===== config.mk =====
export PLATFORM = asap7
export DESIGN_NAME = instr_sequencer
export DESIGN_NICKNAME = d
export VERILOG_FILES = /design/src/rtl/instr_sequencer.sv
export SDC_FILE = /design/constraint.sdc
export NUM_CORES = 1
export LEC_CHECK = 0
export BUFFER_PORTS_ARGS = -buffer_cell BUFx2_ASAP7_75t_R
export CORE_MARGIN = 1.2
export CORE_UTILIZATION = 47
export CORNER = BC
export CTS_CLUSTER_DIAMETER = 10
export DETAILED_ROUTE_END_ITERATION = 8
export HOLD_SLACK_MARGIN = 8.0
export PLACE_DENSITY = 0.8
export SYNTH_ARGS = -nofsm -noshare
export SYNTH_HDL_FRONTEND = slang
export SYNTH_SLANG_ARGS = --single-unit

===== constraint.sdc =====
# times in ps, capacitances in fF
create_clock -name clk -period 191 [get_ports clk]
set_input_delay 38.2 -clock clk [delete_from_list [all_inputs] [get_ports clk]]
set_output_delay 38.2 -clock clk [all_outputs]
set_load 10 [all_outputs]

===== src/rtl/instr_sequencer.sv =====
// -----------------------------------------------------------------------------
// instr_sequencer
//   Multi-cycle control FSM for the 16-bit core. Sequences fetch, decode,
//   execute, memory and writeback. It drives the IR/PC/register-file write
//   enables and owns one shared memory port with a req/ack handshake.
//
//   Parameters
//     MEM_TIMEOUT  max cycles a memory request may wait for ack (0 = no limit)
//     CNT_W        width of the timeout counter (must hold MEM_TIMEOUT)
//
//   Ports
//     clk, rst_n          clock, synchronous active-low reset
//     run                 execute instructions / stop at instruction boundary
//     instr_class         IR[15:14]: 00 mem, 01 alu, 10 jump, 11 illegal
//     jmp_cond            IR[13:11]: 111 NOP, 110 unconditional, else cond.
//     dec_mem_read/write  decoder load/store flags
//     dec_reg_write       decoder register-write flag
//     cmp_taken           branch comparator result
//     mem_ack             memory completes the request this cycle
//     mem_req, mem_we,    memory request, write select,
//     mem_addr_sel        address source (0 PC, 1 ALU result)
//     ir_we, pc_we,       IR load, PC update,
//     pc_src, rf_we       PC source (0 PC+1, 1 target), register write
//     retired             one-cycle pulse per completed instruction
//     busy, fault,        activity flag, sticky fault flag,
//     fault_code          01 illegal, 10 fetch timeout, 11 data timeout
//     retire_count        retired-instruction count
//
//   Build option
//     SEQ_RETIRE_CNT_EN   when defined, retire_count is a saturating counter;
//                         otherwise it is tied to zero.
// -----------------------------------------------------------------------------
module instr_sequencer #(
    parameter int unsigned MEM_TIMEOUT = 15,
    parameter int unsigned CNT_W       = 4
) (
    input  logic        clk,
    input  logic        rst_n,
    input  logic        run,
    input  logic [1:0]  instr_class,
    input  logic [2:0]  jmp_cond,
    input  logic        dec_mem_read,
    input  logic        dec_mem_write,
    input  logic        dec_reg_write,
    input  logic        cmp_taken,
    input  logic        mem_ack,
    output logic        mem_req,
    output logic        mem_we,
    output logic        mem_addr_sel,
    output logic        ir_we,
    output logic        pc_we,
    output logic        pc_src,
    output logic        rf_we,
    output logic        retired,
    output logic        busy,
    output logic        fault,
    output logic [1:0]  fault_code,
    output logic [15:0] retire_count
);

    typedef enum logic [2:0] {
        S_IDLE,
        S_FETCH,
        S_DECODE,
        S_EXEC,
        S_MEM,
        S_WB,
        S_FAULT
    } state_e;

    localparam logic [CNT_W-1:0] TO_LAST =
        CNT_W'((MEM_TIMEOUT == 0) ? 0 : MEM_TIMEOUT - 1);

    state_e           state_q, state_d;
    logic [CNT_W-1:0] cnt_q, cnt_d;
    logic [1:0]       fault_code_q, fault_code_d;

    logic mem_req_q,      mem_req_d;
    logic mem_we_q,       mem_we_d;
    logic mem_addr_sel_q, mem_addr_sel_d;
    logic pc_we_q,        pc_we_d;
    logic pc_src_q,       pc_src_d;
    logic rf_we_q,        rf_we_d;
    logic retired_q,      retired_d;
    logic busy_q,         busy_d;
    logic fault_q,        fault_d;

    logic timeout_hit;
    logic jump_taken;
    logic store_retire;

    // The load/store split is fully determined by class 00 plus dec_mem_write.
    logic unused_dec_mem_read;
    assign unused_dec_mem_read = dec_mem_read;

    assign timeout_hit = (MEM_TIMEOUT != 0) && (cnt_q == TO_LAST);
    assign jump_taken  = (jmp_cond == 3'b110) ||
                         ((jmp_cond != 3'b111) && cmp_taken);

    // Store completes on the ack cycle itself, so its retire strobes are
    // ack-qualified like ir_we rather than registered.
    assign store_retire = (state_q == S_MEM) && mem_ack && dec_mem_write;

    always_comb begin
        state_d      = state_q;
        cnt_d        = cnt_q;
        fault_code_d = fault_code_q;

        case (state_q)
            S_IDLE: begin
                if (run) begin
                    state_d = S_FETCH;
                    cnt_d   = '0;
                end
            end
            S_FETCH: begin
                if (mem_ack) begin
                    state_d = S_DECODE;
                end else if (timeout_hit) begin
                    state_d      = S_FAULT;
                    fault_code_d = 2'b10;
                end else begin
                    cnt_d = cnt_q + 1'b1;
                end
            end
            S_DECODE: begin
                if (instr_class == 2'b11) begin
                    state_d      = S_FAULT;
                    fault_code_d = 2'b01;
                end else begin
                    state_d = S_EXEC;
                end
            end
            S_EXEC: begin
                case (instr_class)
                    2'b00: begin
                        state_d = S_MEM;
                        cnt_d   = '0;
                    end
                    2'b01: state_d = S_WB;
                    2'b10: begin
                        state_d = run ? S_FETCH : S_IDLE;
                        cnt_d   = '0;
                    end
                    default: begin
                        state_d      = S_FAULT;
                        fault_code_d = 2'b01;
                    end
                endcase
            end
            S_MEM: begin
                if (mem_ack) begin
                    if (dec_mem_write) begin
                        state_d = run ? S_FETCH : S_IDLE;
                        cnt_d   = '0;
                    end else begin
                        state_d = S_WB;
                    end
                end else if (timeout_hit) begin
                    state_d      = S_FAULT;
                    fault_code_d = 2'b11;
                end else begin
                    cnt_d = cnt_q + 1'b1;
                end
            end
            S_WB: begin
                state_d = run ? S_FETCH : S_IDLE;
                cnt_d   = '0;
            end
            S_FAULT: state_d = S_FAULT;
            default: state_d = S_IDLE;
        endcase

        // Registered Moore outputs are computed from the next state; decoder
        // and comparator inputs are already stable when EXEC/MEM/WB is entered.
        mem_req_d      = (state_d == S_FETCH) || (state_d == S_MEM);
        mem_addr_sel_d = (state_d == S_MEM);
        mem_we_d       = (state_d == S_MEM) && dec_mem_write;
        pc_we_d        = (state_d == S_WB) ||
                         ((state_d == S_EXEC) && (instr_class == 2'b10));
        retired_d      = pc_we_d;
        pc_src_d       = (state_d == S_EXEC) && (instr_class == 2'b10) && jump_taken;
        rf_we_d        = (state_d == S_WB) && dec_reg_write;
        busy_d         = (state_d != S_IDLE) && (state_d != S_FAULT);
        fault_d        = (state_d == S_FAULT);
    end

    always_ff @(posedge clk) begin
        if (!rst_n) begin
            state_q        <= S_IDLE;
            cnt_q          <= '0;
            fault_code_q   <= '0;
            mem_req_q      <= 1'b0;
            mem_we_q       <= 1'b0;
            mem_addr_sel_q <= 1'b0;
            pc_we_q        <= 1'b0;
            pc_src_q       <= 1'b0;
            rf_we_q        <= 1'b0;
            retired_q      <= 1'b0;
            busy_q         <= 1'b0;
            fault_q        <= 1'b0;
        end else begin
            state_q        <= state_d;
            cnt_q          <= cnt_d;
            fault_code_q   <= fault_code_d;
            mem_req_q      <= mem_req_d;
            mem_we_q       <= mem_we_d;
            mem_addr_sel_q <= mem_addr_sel_d;
            pc_we_q        <= pc_we_d;
            pc_src_q       <= pc_src_d;
            rf_we_q        <= rf_we_d;
            retired_q      <= retired_d;
            busy_q         <= busy_d;
            fault_q        <= fault_d;
        end
    end

    assign mem_req      = mem_req_q;
    assign mem_we       = mem_we_q;
    assign mem_addr_sel = mem_addr_sel_q;
    assign ir_we        = (state_q == S_FETCH) && mem_ack;
    assign pc_we        = pc_we_q   | store_retire;
    assign retired      = retired_q | store_retire;
    assign pc_src       = pc_src_q;
    assign rf_we        = rf_we_q;
    assign busy         = busy_q;
    assign fault        = fault_q;
    assign fault_code   = fault_code_q;

`ifdef SEQ_RETIRE_CNT_EN
    logic [15:0] retire_count_q, retire_count_d;

    always_comb begin
        retire_count_d = retire_count_q;
        if (retired && (retire_count_q != 16'hFFFF)) begin
            retire_count_d = retire_count_q + 16'd1;
        end
    end

    always_ff @(posedge clk) begin
        if (!rst_n) begin
            retire_count_q <= '0;
        end else begin
            retire_count_q <= retire_count_d;
        end
    end

    assign retire_count = retire_count_q;
`else
    assign retire_count = '0;
`endif

endmodule

==> report_table.html, run 1 <==
<table>
<tr><th>Metric</th><th>Value</th></tr>
<tr><th colspan="2">Timing</th></tr>
<tr><td>Final Hold Violating Endpoints</td><td>0</td></tr>
<tr><td>Fin crit share</td><td>1.02</td></tr>
<tr><td>Setup repair after global routing missed its margin</td><td>true</td></tr>
<tr><td>Post-layout minimum cycle time</td><td>195 ps</td></tr>
<tr><td>Final setup fails</td><td>3</td></tr>
<tr><td>Min Hold Slack</td><td>11.4 ps</td></tr>
<tr><td>Max Clk Rate</td><td>5130 MHz</td></tr>
<tr><td>Max-Slew Margin vs Limit</td><td>0.872</td></tr>
<tr><td>Clock Skew</td><td>between 2 and 2.5 ps</td></tr>
<tr><td>Setup total negative slack</td><td>-8.97 ps</td></tr>
<tr><td>Max-slew violations</td><td>0</td></tr>
<tr><td>Least-Margin Pin Slew</td><td>about 41 ps</td></tr>
<tr><td>Worst setup slack after layout</td><td>-3.76 ps</td></tr>
<tr><th colspan="2">Setup path</th></tr>
<tr><td>Worst R2R Path Depth</td><td>6</td></tr>
<tr><td>Cells along the critical path</td><td>BUFx6f &gt; AND3x4 &gt; AO21x2 &gt; BUFx6f</td></tr>
<tr><td>Path length in cells of the critical path</td><td>4</td></tr>
<tr><td>Family with the most delay on the worst path</td><td>flip-flops</td></tr>
<tr><td>Slack of the worst reg-to-reg path</td><td>-1 ps</td></tr>
<tr><td>CP max stage delay</td><td>44 ps</td></tr>
<tr><td>Element type at the critical path end</td><td>primary output</td></tr>
<tr><td>Worst path buffer plus inverter count</td><td>2</td></tr>
<tr><td>Worst path arrival time</td><td>157 ps</td></tr>
<tr><td>Crit Reg-Reg Endpoint</td><td>cnt_q[0]</td></tr>
<tr><td>Required time reported for the critical path endpoint</td><td>~150 ps</td></tr>
<tr><td>Worst setup SP type</td><td>register</td></tr>
<tr><td>Most Frequent Cell on Critical Path</td><td>BUFx6f_ASAP7_75t_R</td></tr>
<tr><td>Setup CP Type</td><td>reg2out</td></tr>
<tr><td>Reg2reg start</td><td>state_q[1]</td></tr>
<tr><td>Max FO, Critical Path</td><td>5</td></tr>
<tr><td>Worst path slowest cell</td><td>DFFHQNx1_ASAP7_75t_R</td></tr>
<tr><th colspan="2">Route</th></tr>
<tr><td>DRC viols</td><td>0</td></tr>
<tr><td>Total via count after detailed routing</td><td>1379</td></tr>
<tr><td>Total wire length</td><td>347 um</td></tr>
<tr><td>Count of TritonRoute iterations in the first routing pass</td><td>2</td></tr>
<tr><td>WL/cell</td><td>1.48 um</td></tr>
<tr><td>Iteration-0 DRC Markers</td><td>23</td></tr>
<tr><td>ANT nets after route</td><td>0</td></tr>
<tr><td>Ratio of routed vias to standard cells</td><td>5.89</td></tr>
<tr><th colspan="2">Clock network</th></tr>
<tr><td>Buffer cell driving the clock tree root</td><td>BUFx2_ASAP7_75t_R</td></tr>
<tr><td>Number of buffers on the longest clock path</td><td>2</td></tr>
<tr><td>Clock sink count</td><td>17</td></tr>
<tr><td>Number of H-tree levels</td><td>1</td></tr>
<tr><td>Number of buffers inserted for hold repair after clock tree synthesis</td><td>0</td></tr>
<tr><td>Clock network latency to the later pin of the worst-skew pair</td><td>33 ps</td></tr>
<tr><td>Clock tree from TritonCTS</td><td>built</td></tr>
<tr><td>Clock transition at path regs</td><td>23 ps</td></tr>
<tr><td>Inserted Clock Buffers</td><td>3</td></tr>
<tr><th colspan="2">GRT</th></tr>
<tr><td>Vias in the first global route</td><td>between 1k and 1.5k</td></tr>
<tr><td>First-pass GRT wire length</td><td>544 um</td></tr>
<tr><td>Most used routing layer</td><td>M3</td></tr>
<tr><td>Largest net degree at the start of global routing</td><td>17</td></tr>
<tr><td>Total overflow reported by the global router</td><td>0</td></tr>
<tr><td>Fraction of M3 tracks used by global routing</td><td>0.114</td></tr>
<tr><td>M2 global-route usage</td><td>0.110</td></tr>
<tr><td>Total global routing track utilization</td><td>0.0564</td></tr>
<tr><td>M4 Resource Use GR</td><td>0.0207</td></tr>
<tr><th colspan="2">Die</th></tr>
<tr><td>Width of the die</td><td>8.55 um</td></tr>
<tr><td>IO Count</td><td>a little over 40</td></tr>
<tr><td>Number of placement rows</td><td>22</td></tr>
<tr><td>Placeable core area</td><td>36.2 um2</td></tr>
<tr><td>Total Die Area</td><td>73.2 um2</td></tr>
<tr><td>Initial cell density of the core</td><td>0.491</td></tr>
<tr><td>Overall die height</td><td>roughly 8.6 um</td></tr>
<tr><th colspan="2">Finish</th></tr>
<tr><td>Core occupancy in the finished layout</td><td>0.585</td></tr>
<tr><td>Layout Cell Area excl Fill</td><td>~21 um2</td></tr>
<tr><td>NumNets Final</td><td>between 200 and 250</td></tr>
<tr><td>Commonest cells after routing, fill and taps aside</td><td>BUFx2_ASAP7_75t_R, INVx1_ASAP7_75t_R, TIELOx1_ASAP7_75t_R, DFFHQNx1_ASAP7_75t_R, BUFx3_ASAP7_75t_R</td></tr>
<tr><td>Non-Filler Instances</td><td>234</td></tr>
<tr><td>Fraction of final layout cells with drive strength greater than 1</td><td>0.405</td></tr>
<tr><td>Number of antenna repair diodes</td><td>0</td></tr>
<tr><td>Largest reg by FF count</td><td>cnt_q</td></tr>
<tr><td>Area growth from synthesis to layout</td><td>19.2%</td></tr>
<tr><td>Most common cell after layout, fill and taps aside</td><td>BUFx2_ASAP7_75t_R</td></tr>
<tr><td>Flip-flop count of the largest register after layout</td><td>4</td></tr>
<tr><th colspan="2">Placed design</th></tr>
<tr><td>Worst slack, placed</td><td>about 8.1 ps</td></tr>
<tr><td>Cell count after placement</td><td>221</td></tr>
<tr><td>Post-DP HPWL</td><td>around 260 um</td></tr>
<tr><td>Count of buffers from port buffering</td><td>23</td></tr>
<tr><td>Final estimated routing congestion in global placement</td><td>0.489</td></tr>
<tr><td>Area of placed instances</td><td>19.9 um2</td></tr>
<tr><th colspan="2">Flow run</th></tr>
<tr><td>Max-cap check violation count</td><td>0</td></tr>
<tr><th colspan="2">Hold path</th></tr>
<tr><td>Hold Path Cell Cnt</td><td>2</td></tr>
<tr><td>Hold Path End</td><td>rf_we</td></tr>
<tr><td>Startpoint of the tightest hold check path</td><td>dec_reg_write</td></tr>
<tr><td>Worst hold-check path type</td><td>in2reg</td></tr>
<tr><th colspan="2">Yosys</th></tr>
<tr><td>Proportion of netlist area held by the largest area contributor</td><td>0.278</td></tr>
<tr><td>Cells after synthesis</td><td>155</td></tr>
<tr><td>Avg Inst Size Synth</td><td>~0.11 um2</td></tr>
<tr><td>Adder and majority cell fraction of the synthesized area</td><td>0</td></tr>
<tr><td>Cell type with the highest aggregate area in the netlist</td><td>DFFHQNx1_ASAP7_75t_R</td></tr>
<tr><td>Share of synthesized area occupied by flip-flops and latches</td><td>0.278</td></tr>
<tr><td>Xor/xnor cell area share of the yosys netlist</td><td>0</td></tr>
<tr><td>Share of synthesized cell area in and, or, nand and nor gates</td><td>0.257</td></tr>
<tr><td>Compound-Gate Fraction of Synth Area</td><td>0.270</td></tr>
<tr><td>Share of synthesized flip-flops with an asynchronous set or reset</td><td>0</td></tr>
<tr><td>Main area contributors after synthesis</td><td>DFFHQNx1_ASAP7_75t_R, BUFx2_ASAP7_75t_R, AO21x1_ASAP7_75t_R</td></tr>
<tr><td>Post-synthesis cell area</td><td>17.8 um2</td></tr>
<tr><td>Seq cells post-synth</td><td>17</td></tr>
<tr><td>YS warnings</td><td>1</td></tr>
<tr><td>Flip-flop cell with the highest count after synthesis</td><td>DFFHQNx1_ASAP7_75t_R</td></tr>
<tr><td>Combinational family with the most area after synthesis</td><td>compound AO/OA/AOI/OAI gates</td></tr>
<tr><td>Count of unique library cells instantiated by Yosys</td><td>32</td></tr>
<tr><th colspan="2">Pwr</th></tr>
<tr><td>Final Total Pwr</td><td>0.349 mW</td></tr>
<tr><td>P per Cell Area</td><td>16400 nW/um2</td></tr>
<tr><td>Leakage power summed over all cells</td><td>13.6 nW</td></tr>
<tr><td>IR drop worst, VDD</td><td>4.08 mV</td></tr>
<tr><th colspan="2">Run status</th></tr>
<tr><td>Status</td><td>finished with violations</td></tr>
<tr><td>Violated checks</td><td>setup timing</td></tr>
</table>
## cells in the mapped netlist (2+ instances only)
library cell / n
AOI21x1_ASAP7_75t_R: 2
INVx3_ASAP7_75t_R: 2
AO21x1_ASAP7_75t_R: 12
AND2x2_ASAP7_75t_R: 8
BUFx2_ASAP7_75t_R: 18
BUFx12f_ASAP7_75t_R: 2
AND3x1_ASAP7_75t_R: 11
OA211x2_ASAP7_75t_R: 4
DFFHQNx1_ASAP7_75t_R: 17
AOI211x1_ASAP7_75t_R: 3
INVx1_ASAP7_75t_R: 24
OA21x2_ASAP7_75t_R: 7
NOR2x1_ASAP7_75t_R: 4
OR3x1_ASAP7_75t_R: 4
AOI221x1_ASAP7_75t_R: 2
BUFx6f_ASAP7_75t_R: 2
OR4x1_ASAP7_75t_R: 3
OR2x2_ASAP7_75t_R: 5
NAND2x1_ASAP7_75t_R: 9
AO32x1_ASAP7_75t_R: 4
## worst register-to-register path, stage delays in order, from the launching register on
cell and delay [ps]:
DFFHQNx1_ASAP7_75t_R 45, BUFx3_ASAP7_75t_R 28, INVx1_ASAP7_75t_R 19, OR3x1_ASAP7_75t_R 23, AO32x1_ASAP7_75t_R 34, OR3x1_ASAP7_75t_R 28
AOI21x1_ASAP7_75t_R 8
## repair_timing
action	4_1_cts	5_1_grt
endpoints found under the setup margin	3	10
gates cloned	0	1
resized for setup	9	1
setup buffers	2	7
pin swaps	2	1
## cell families after synthesis
family,count (synthesis)
simple gates,49
flops,17
compound gates,39
other cells,1
buf+inv,49
## worst max-delay path by stage
stage | startpoint | slack [ps] | end
detailed placement | state_q[1] | 8 | cnt_q[1]
global placement | state_q[1] | 10 | cnt_q[1]
global route | state_q[1] | -9 | cnt_q[0]
finish | state_q[0] | -4 | retired
floorplan | state_q[1] | 2 | retired
CTS | state_q[1] | -9 | pc_we
## routing by layer
metal | wire length (um) | up-vias
M1 | - | 560
M2 | 123 | 696
M3 | 174 | 96
M4 | 29 | 27
M5 | 20 | 0
M6 | 0 | 0
M7 | 0 | -
## report_power, final
group	internal (mW)	total (mW)	switching (mW)
clock	0.0280	0.0720	0.0440
combinational	0.0475	0.133	0.0850
sequential	0.141	0.144	0.00312
## area by class of cell
class | instances | area, um2
tie cells | 16 | 0.700
repair buffers | 39 | 3.31
fillers | 193 | 15.0
inverters | 26 | 1.20
multi-input cells | 88 | 9.46
flip-flops and latches | 17 | 4.97
clock buffers | 4 | 0.292
well taps | 44 | 1.28
Power figures use the tool's default switching activity.
==> run 2, diff against run 1 <==
- PLACE_DENSITY: 0.8 -> 0.84
==> report_table.html, run 2 (same netlist as run 1, synthesis figures left out) <==
<table>
<tr><th>Metric</th><th>Value</th></tr>
<tr><th colspan="2">Finish</th></tr>
<tr><td>NumNets Final</td><td>204</td></tr>
<tr><td>Largest reg by FF count</td><td>cnt_q</td></tr>
<tr><td>Area growth from synthesis to layout</td><td>19.7%</td></tr>
<tr><td>Core occupancy in the finished layout</td><td>0.588</td></tr>
<tr><td>Flip-flop count of the largest register after layout</td><td>4</td></tr>
<tr><td>Number of antenna repair diodes</td><td>0</td></tr>
<tr><td>Number of fill cells in the layout</td><td>204</td></tr>
<tr><td>Most common cell after layout, fill and taps aside</td><td>INVx1_ASAP7_75t_R</td></tr>
<tr><td>Fraction of final layout cells with drive strength greater than 1</td><td>0.405</td></tr>
<tr><td>Commonest cells after routing, fill and taps aside</td><td>INVx1_ASAP7_75t_R, BUFx2_ASAP7_75t_R, TIELOx1_ASAP7_75t_R, DFFHQNx1_ASAP7_75t_R, BUFx3_ASAP7_75t_R</td></tr>
<tr><td>Non-Filler Instances</td><td>234</td></tr>
<tr><th colspan="2">GRT</th></tr>
<tr><td>Vias in the first global route</td><td>between 1k and 1.5k</td></tr>
<tr><td>Largest net degree at the start of global routing</td><td>17</td></tr>
<tr><td>First-pass GRT wire length</td><td>between 500 and 600 um</td></tr>
<tr><td>Total overflow reported by the global router</td><td>0</td></tr>
<tr><td>Total global routing track utilization</td><td>0.0551</td></tr>
<tr><th colspan="2">Route</th></tr>
<tr><td>DR WL M3</td><td>153 um</td></tr>
<tr><td>Count of TritonRoute iterations in the first routing pass</td><td>3</td></tr>
<tr><td>Total via count after detailed routing</td><td>1345</td></tr>
<tr><td>DRC viols</td><td>0</td></tr>
<tr><td>ANT nets after route</td><td>0</td></tr>
<tr><td>Iteration-0 DRC Markers</td><td>20</td></tr>
<tr><td>Top layer reached by signal wires</td><td>M5</td></tr>
<tr><td>M2 Wirelength</td><td>128 um</td></tr>
<tr><td>Total wire length</td><td>328 um</td></tr>
<tr><td>Ratio of routed vias to standard cells</td><td>5.75</td></tr>
<tr><td>WL/cell</td><td>roughly 1.4 um</td></tr>
<tr><td>M4 wire len</td><td>28 um</td></tr>
<tr><th colspan="2">Die</th></tr>
<tr><td>Initial cell density of the core</td><td>0.491</td></tr>
<tr><td>Total Die Area</td><td>between 70 and 80 um2</td></tr>
<tr><td>Placeable core area</td><td>36.2 um2</td></tr>
<tr><td>Overall die height</td><td>8.55 um</td></tr>
<tr><td>IO Count</td><td>41</td></tr>
<tr><td>Number of placement rows</td><td>22</td></tr>
<tr><td>Width of the die</td><td>8.55 um</td></tr>
<tr><th colspan="2">Setup path</th></tr>
<tr><td>Reg2reg start</td><td>state_q[1]</td></tr>
<tr><td>Worst R2R Path Depth</td><td>6</td></tr>
<tr><td>Setup CP Type</td><td>reg2out</td></tr>
<tr><td>Required time reported for the critical path endpoint</td><td>between 150 and 200 ps</td></tr>
<tr><td>Worst path arrival time</td><td>155 ps</td></tr>
<tr><td>Startpoint of the worst setup timing path</td><td>state_q[1]</td></tr>
<tr><td>Slack of the worst reg-to-reg path</td><td>-0.5 ps</td></tr>
<tr><td>Crit Reg-Reg Endpoint</td><td>cnt_q[0]</td></tr>
<tr><td>Element type at the critical path end</td><td>primary output</td></tr>
<tr><td>Worst setup SP type</td><td>register</td></tr>
<tr><td>Max FO, Critical Path</td><td>3</td></tr>
<tr><th colspan="2">Clock network</th></tr>
<tr><td>Clock tree from TritonCTS</td><td>built</td></tr>
<tr><td>Buffer cell driving the clock tree root</td><td>BUFx2_ASAP7_75t_R</td></tr>
<tr><td>Clock network latency to the later pin of the worst-skew pair</td><td>33 ps</td></tr>
<tr><td>Clock sink count</td><td>17</td></tr>
<tr><td>Inserted Clock Buffers</td><td>3</td></tr>
<tr><td>Number of buffers inserted for hold repair after clock tree synthesis</td><td>0</td></tr>
<tr><td>Number of H-tree levels</td><td>1</td></tr>
<tr><td>Number of buffers on the longest clock path</td><td>2</td></tr>
<tr><td>Clock transition at path regs</td><td>23 ps</td></tr>
<tr><th colspan="2">Hold path</th></tr>
<tr><td>Hold Path Cell Cnt</td><td>2</td></tr>
<tr><td>Startpoint of the tightest hold check path</td><td>dec_reg_write</td></tr>
<tr><td>Hold Path End</td><td>rf_we</td></tr>
<tr><td>Worst hold-check path type</td><td>in2reg</td></tr>
<tr><th colspan="2">Run status</th></tr>
<tr><td>Violated checks</td><td>setup timing</td></tr>
<tr><td>Status</td><td>finished with violations</td></tr>
<tr><th colspan="2">Pwr</th></tr>
<tr><td>Leakage power summed over all cells</td><td>13.7 nW</td></tr>
<tr><td>Cell-internal power</td><td>approximately 0.24 mW</td></tr>
<tr><td>Clock power frac</td><td>0.270</td></tr>
<tr><td>Sequential share of power</td><td>0.381</td></tr>
<tr><td>IR drop worst, VDD</td><td>4.74 mV</td></tr>
<tr><td>Share of total power consumed by net switching</td><td>0.350</td></tr>
<tr><td>Switching power summed over all nets</td><td>0.132 mW</td></tr>
<tr><td>Proportion of power drawn by combinational gates</td><td>0.349</td></tr>
<tr><td>P per Cell Area</td><td>17700 nW/um2</td></tr>
<tr><th colspan="2">Timing</th></tr>
<tr><td>Least-Margin Pin Slew</td><td>44.4 ps</td></tr>
<tr><td>Final setup fails</td><td>3</td></tr>
<tr><td>Setup repair after global routing missed its margin</td><td>true</td></tr>
<tr><td>Worst setup slack after layout</td><td>-2.19 ps</td></tr>
<tr><td>Final Hold Violating Endpoints</td><td>0</td></tr>
<tr><td>Fin crit share</td><td>1.01</td></tr>
<tr><td>Max-Slew Margin vs Limit</td><td>0.861</td></tr>
<tr><td>Max Clk Rate</td><td>5180 MHz</td></tr>
<tr><td>Post-layout minimum cycle time</td><td>a little under 200 ps</td></tr>
<tr><td>Clock Skew</td><td>2.10 ps</td></tr>
<tr><td>Max-slew violations</td><td>0</td></tr>
<tr><th colspan="2">Placed design</th></tr>
<tr><td>Final estimated routing congestion in global placement</td><td>0.485</td></tr>
<tr><td>Count of buffers from port buffering</td><td>23</td></tr>
<tr><td>Worst slack, placed</td><td>7.95 ps</td></tr>
<tr><td>Cell count after placement</td><td>approximately 220</td></tr>
<tr><td>Post-DP HPWL</td><td>between 200 and 250 um</td></tr>
<tr><th colspan="2">Flow run</th></tr>
<tr><td>Max-cap check violation count</td><td>0</td></tr>
</table>
-- run 2: changes by cell type in the layout (fill, tap and decap cells not counted) --
cell	delta
BUFx3_ASAP7_75t_R	+2
BUFx4f_ASAP7_75t_R	-1
BUFx12_ASAP7_75t_R	+1
AO32x1_ASAP7_75t_R	-1
BUFx2_ASAP7_75t_R	-2
NAND2x2_ASAP7_75t_R	-1
NAND2x1_ASAP7_75t_R	+1
AO32x2_ASAP7_75t_R	+1
-- run 2: how the worst max path moves through the flow --
stage	to	cells past startpoint
after floorplan	retired	5
after global placement	cnt_q[2]	6
after detailed placement	cnt_q[1]	6
after CTS	pc_we	5
after global routing	cnt_q[0]	6
final	pc_we	4
-- run 2: stage by stage --
| step | setup TNS, ps | hold slack, ps | cell area, um2 | power, mW |
|---|---|---|---|---|
| 2_1_floorplan | 0 | 37.7 | 18.5 | 0.264 |
| 3_3_place_gp | 0 | 49.7 | 19.9 | 0.271 |
| 3_5_place_dp | 0 | 50.3 | 19.9 | 0.271 |
| 4_1_cts | -24.7 | 11.9 | 20.9 | 0.371 |
| 5_1_grt | -27.7 | 10.6 | 21.3 | 0.387 |
| 6_report | -4.66 | 11.8 | 21.3 | 0.377 |
-- run 2: critical path: stages, from the launching register on --
cell	delay, ps
DFFHQNx1_ASAP7_75t_R	45
AND2x4_ASAP7_75t_R	19
AND3x4_ASAP7_75t_R	17
AO21x2_ASAP7_75t_R	20
BUFx6f_ASAP7_75t_R	17
-- run 2: cell type report --
cell class                      count  area (um2)  area share
Multi-Input combinational cell     88        9.42       0.442
Sequential cell                    17        4.97       0.233
Timing Repair Buffer               39        3.30       0.155
Tap cell                           44        1.28      0.0602
Inverter                           26        1.20      0.0561
Tie cell                           16       0.700      0.0328
Clock buffer                        4       0.452      0.0212
-- run 2: routing by layer --
layer / GRT usage / vias up
M7: 0 / -
M6: 0 / 0
M5: 0.0216 / 0
M4: 0.0234 / 23
M3: 0.108 / 87
M2: 0.115 / 675
M1: - / 560
-- run 2: power groups by stage --
stage          logic (mW)  clock network, mW  registers [mW]
2_1_floorplan       0.115                  0           0.149
3_3_place_gp        0.122                  0           0.149
3_5_place_dp        0.122                  0           0.149
4_1_cts             0.125              0.102           0.143
5_1_grt             0.137              0.106           0.144
6_report            0.131              0.102           0.144
-- run 2: repair_timing --
action / 4_1_cts / 5_1_grt
gates resized for setup: 8 / 1
pin swaps: 1 / 2
setup buffers: 4 / 6
setup endpoints to repair: 3 / 11
cloned: 0 / 0
==> run 3, diff against run 2 <==
- BUFFER_PORTS_ARGS: -buffer_cell BUFx2_ASAP7_75t_R -> default
- CORE_UTILIZATION: 47 -> 50
- DONT_BUFFER_PORTS: default -> 1
- PLACE_DENSITY: 0.84 -> 0.77
- SETUP_SLACK_MARGIN: default -> 30.0
==> report_table.html, run 3 (same netlist as run 1, synthesis figures left out) <==
<table>
<tr><th>Metric</th><th>Value</th></tr>
<tr><th colspan="2">Clock network</th></tr>
<tr><td>Number of H-tree levels</td><td>1</td></tr>
<tr><td>Buffer cell driving the clock tree root</td><td>BUFx2_ASAP7_75t_R</td></tr>
<tr><td>Number of buffers on the longest clock path</td><td>2</td></tr>
<tr><td>Clock network latency to the later pin of the worst-skew pair</td><td>between 30 and 40 ps</td></tr>
<tr><td>Clock transition at path regs</td><td>21 ps</td></tr>
<tr><td>Inserted Clock Buffers</td><td>3</td></tr>
<tr><td>Clock sink count</td><td>17</td></tr>
<tr><td>Clock tree from TritonCTS</td><td>built</td></tr>
<tr><th colspan="2">Pwr</th></tr>
<tr><td>Proportion of power drawn by combinational gates</td><td>0.379</td></tr>
<tr><td>Share of total power consumed by net switching</td><td>0.370</td></tr>
<tr><td>Sequential share of power</td><td>0.417</td></tr>
<tr><td>Switching power summed over all nets</td><td>0.128 mW</td></tr>
<tr><td>Clock power frac</td><td>0.204</td></tr>
<tr><td>Cell-internal power</td><td>about 0.22 mW</td></tr>
<tr><td>P per Cell Area</td><td>16300 nW/um2</td></tr>
<tr><td>IR drop worst, VDD</td><td>roughly 8.3 mV</td></tr>
<tr><td>Leakage power summed over all cells</td><td>between 10 and 15 nW</td></tr>
<tr><th colspan="2">Die</th></tr>
<tr><td>Width of the die</td><td>8.37 um</td></tr>
<tr><td>Initial cell density of the core</td><td>0.533</td></tr>
<tr><td>Overall die height</td><td>8.37 um</td></tr>
<tr><td>Number of placement rows</td><td>21</td></tr>
<tr><td>IO Count</td><td>41</td></tr>
<tr><td>Total Die Area</td><td>70.0 um2</td></tr>
<tr><td>Placeable core area</td><td>33.4 um2</td></tr>
<tr><th colspan="2">Finish</th></tr>
<tr><td>Most common cell after layout, fill and taps aside</td><td>INVx1_ASAP7_75t_R</td></tr>
<tr><td>NumNets Final</td><td>192</td></tr>
<tr><td>Area growth from synthesis to layout</td><td>18.8%</td></tr>
<tr><td>Fraction of final layout cells with drive strength greater than 1</td><td>0.388</td></tr>
<tr><td>Largest reg by FF count</td><td>cnt_q</td></tr>
<tr><td>Flip-flop count of the largest register after layout</td><td>4</td></tr>
<tr><td>Commonest cells after routing, fill and taps aside</td><td>INVx1_ASAP7_75t_R, TIELOx1_ASAP7_75t_R, DFFHQNx1_ASAP7_75t_R</td></tr>
<tr><td>Number of antenna repair diodes</td><td>0</td></tr>
<tr><th colspan="2">Timing</th></tr>
<tr><td>Final setup fails</td><td>6</td></tr>
<tr><td>Max-Slew Margin vs Limit</td><td>0.781</td></tr>
<tr><td>Least-Margin Pin Slew</td><td>70.1 ps</td></tr>
<tr><td>Setup repair after global routing missed its margin</td><td>true</td></tr>
<tr><td>Max-slew violations</td><td>0</td></tr>
<tr><td>Post-layout minimum cycle time</td><td>201 ps</td></tr>
<tr><td>Final Hold Violating Endpoints</td><td>0</td></tr>
<tr><td>Clock Skew</td><td>2.24 ps</td></tr>
<tr><td>Max Clk Rate</td><td>~5000 MHz</td></tr>
<tr><td>Min Hold Slack</td><td>11.1 ps</td></tr>
<tr><td>Setup total negative slack</td><td>-23.2 ps</td></tr>
<tr><td>Worst setup slack after layout</td><td>-9.63 ps</td></tr>
<tr><td>Fin crit share</td><td>1.05</td></tr>
<tr><th colspan="2">GRT</th></tr>
<tr><td>Vias in the first global route</td><td>1211</td></tr>
<tr><td>Total global routing track utilization</td><td>0.0601</td></tr>
<tr><td>Total overflow reported by the global router</td><td>0</td></tr>
<tr><td>Largest net degree at the start of global routing</td><td>17</td></tr>
<tr><td>First-pass GRT wire length</td><td>534 um</td></tr>
<tr><th colspan="2">Route</th></tr>
<tr><td>Total wire length</td><td>357 um</td></tr>
<tr><td>DRC viols</td><td>0</td></tr>
<tr><td>Total via count after detailed routing</td><td>1379</td></tr>
<tr><td>M4 wire len</td><td>between 40 and 50 um</td></tr>
<tr><td>ANT nets after route</td><td>0</td></tr>
<tr><td>DR WL M3</td><td>around 170 um</td></tr>
<tr><td>Count of TritonRoute iterations in the first routing pass</td><td>2</td></tr>
<tr><td>WL/cell</td><td>1.62 um</td></tr>
<tr><td>M2 Wirelength</td><td>about 120 um</td></tr>
<tr><td>Iteration-0 DRC Markers</td><td>20</td></tr>
<tr><td>Ratio of routed vias to standard cells</td><td>6.27</td></tr>
<tr><th colspan="2">Hold path</th></tr>
<tr><td>Startpoint of the tightest hold check path</td><td>rst_n</td></tr>
<tr><td>Worst hold-check path type</td><td>in2reg</td></tr>
<tr><td>Hold Path Cell Cnt</td><td>2</td></tr>
<tr><td>Hold Path End</td><td>cnt_q[0]</td></tr>
<tr><th colspan="2">Placed design</th></tr>
<tr><td>Post-DP HPWL</td><td>251 um</td></tr>
<tr><td>Final estimated routing congestion in global placement</td><td>0.467</td></tr>
<tr><td>Count of buffers from port buffering</td><td>0</td></tr>
<tr><th colspan="2">Setup path</th></tr>
<tr><td>Worst setup SP type</td><td>register</td></tr>
<tr><td>Required time reported for the critical path endpoint</td><td>153 ps</td></tr>
<tr><td>Crit Reg-Reg Endpoint</td><td>rf_we</td></tr>
<tr><td>Worst R2R Path Depth</td><td>8</td></tr>
<tr><td>Element type at the critical path end</td><td>primary output</td></tr>
<tr><td>Setup CP Type</td><td>reg2out</td></tr>
<tr><td>Max FO, Critical Path</td><td>3</td></tr>
<tr><td>Worst path arrival time</td><td>about 160 ps</td></tr>
<tr><td>Reg2reg start</td><td>state_q[1]</td></tr>
<tr><td>Slack of the worst reg-to-reg path</td><td>-1 ps</td></tr>
<tr><th colspan="2">Flow run</th></tr>
<tr><td>Max-cap check violation count</td><td>0</td></tr>
<tr><th colspan="2">Run status</th></tr>
<tr><td>Status</td><td>finished with violations</td></tr>
<tr><td>Violated checks</td><td>setup timing</td></tr>
</table>
==> run 3: cell count changes in the layout (fill, tap and decap cells not counted), moves of 2 or more <==
cell,delta
BUFx3_ASAP7_75t_R,-2
INVx1_ASAP7_75t_R,-2
BUFx6f_ASAP7_75t_R,+3
BUFx2_ASAP7_75t_R,-14
BUFx12f_ASAP7_75t_R,+2
INVx4_ASAP7_75t_R,+2
==> run 3: cell type report <==
type,instances,area [um2]
Tap cell,42,1.22
Inverter,26,1.27
Multi-Input combinational cell,88,9.71
Timing Repair Buffer,27,2.99
Clock buffer,4,0.292
Sequential cell,17,4.97
Fill cell,160,12.2
Tie cell,16,0.700
==> run 3: worst max-delay path, stage by stage (launching register included) <==
cell	delay (ps)
DFFHQNx1_ASAP7_75t_R	41
BUFx6f_ASAP7_75t_R	16
AND2x4_ASAP7_75t_R	13
AND3x4_ASAP7_75t_R	20
AO21x2_ASAP7_75t_R	21
BUFx12f_ASAP7_75t_R	17
==> run 3: power by group through the flow <==
stage               combinational (mW)  clock (mW)  sequential, mW
finish                           0.131      0.0706           0.144
detailed placement               0.111           0           0.149
floorplan                        0.115           0           0.149
CTS                              0.117      0.0714           0.144
global placement                 0.110           0           0.149
global route                     0.136      0.0756           0.144
==> run 3: what timing repair did <==
action | in CTS | in global routing
endpoints found under the setup margin | 16 | 19
endpoints found under the hold margin | 7 | 2
setup buffers | 4 | 10
hold buffers | 4 | 1
gates resized for setup | 3 | 14
gates cloned | 0 | 1
pin swaps | 4 | 10
==> run 3: stage by stage <==
stage	instances	setup WS (ps)	instance area, um2	total power [mW]	utilization
floorplan	170	9.76	18.6	0.265	-
global placement	196	9.61	18.4	0.259	0.550
detailed placement	196	6.78	18.4	0.260	0.550
CTS	208	-9.89	19.5	0.332	0.584
global route	220	-14.5	21.2	0.355	0.634
finish	220	-9.63	21.2	0.345	0.634
==> run 3: worst max path at each step <==
stage,startpoint,endpoint,cells after the start
4_1_cts,state_q[1],retired,5
5_1_grt,state_q[1],retired,5
3_3_place_gp,state_q[1],cnt_q[2],6
6_report,state_q[1],retired,5
2_1_floorplan,state_q[0],mem_req,6
3_5_place_dp,state_q[1],cnt_q[2],6
==> run 3: metal layers <==
metal | global-route usage | part of all wire
M2 | 0.122 | 0.32
M3 | 0.120 | 0.48
M4 | 0.0258 | 0.12
M5 | 0.0274 | 0.070
M6 | 0 | 0
M7 | 0 | 0
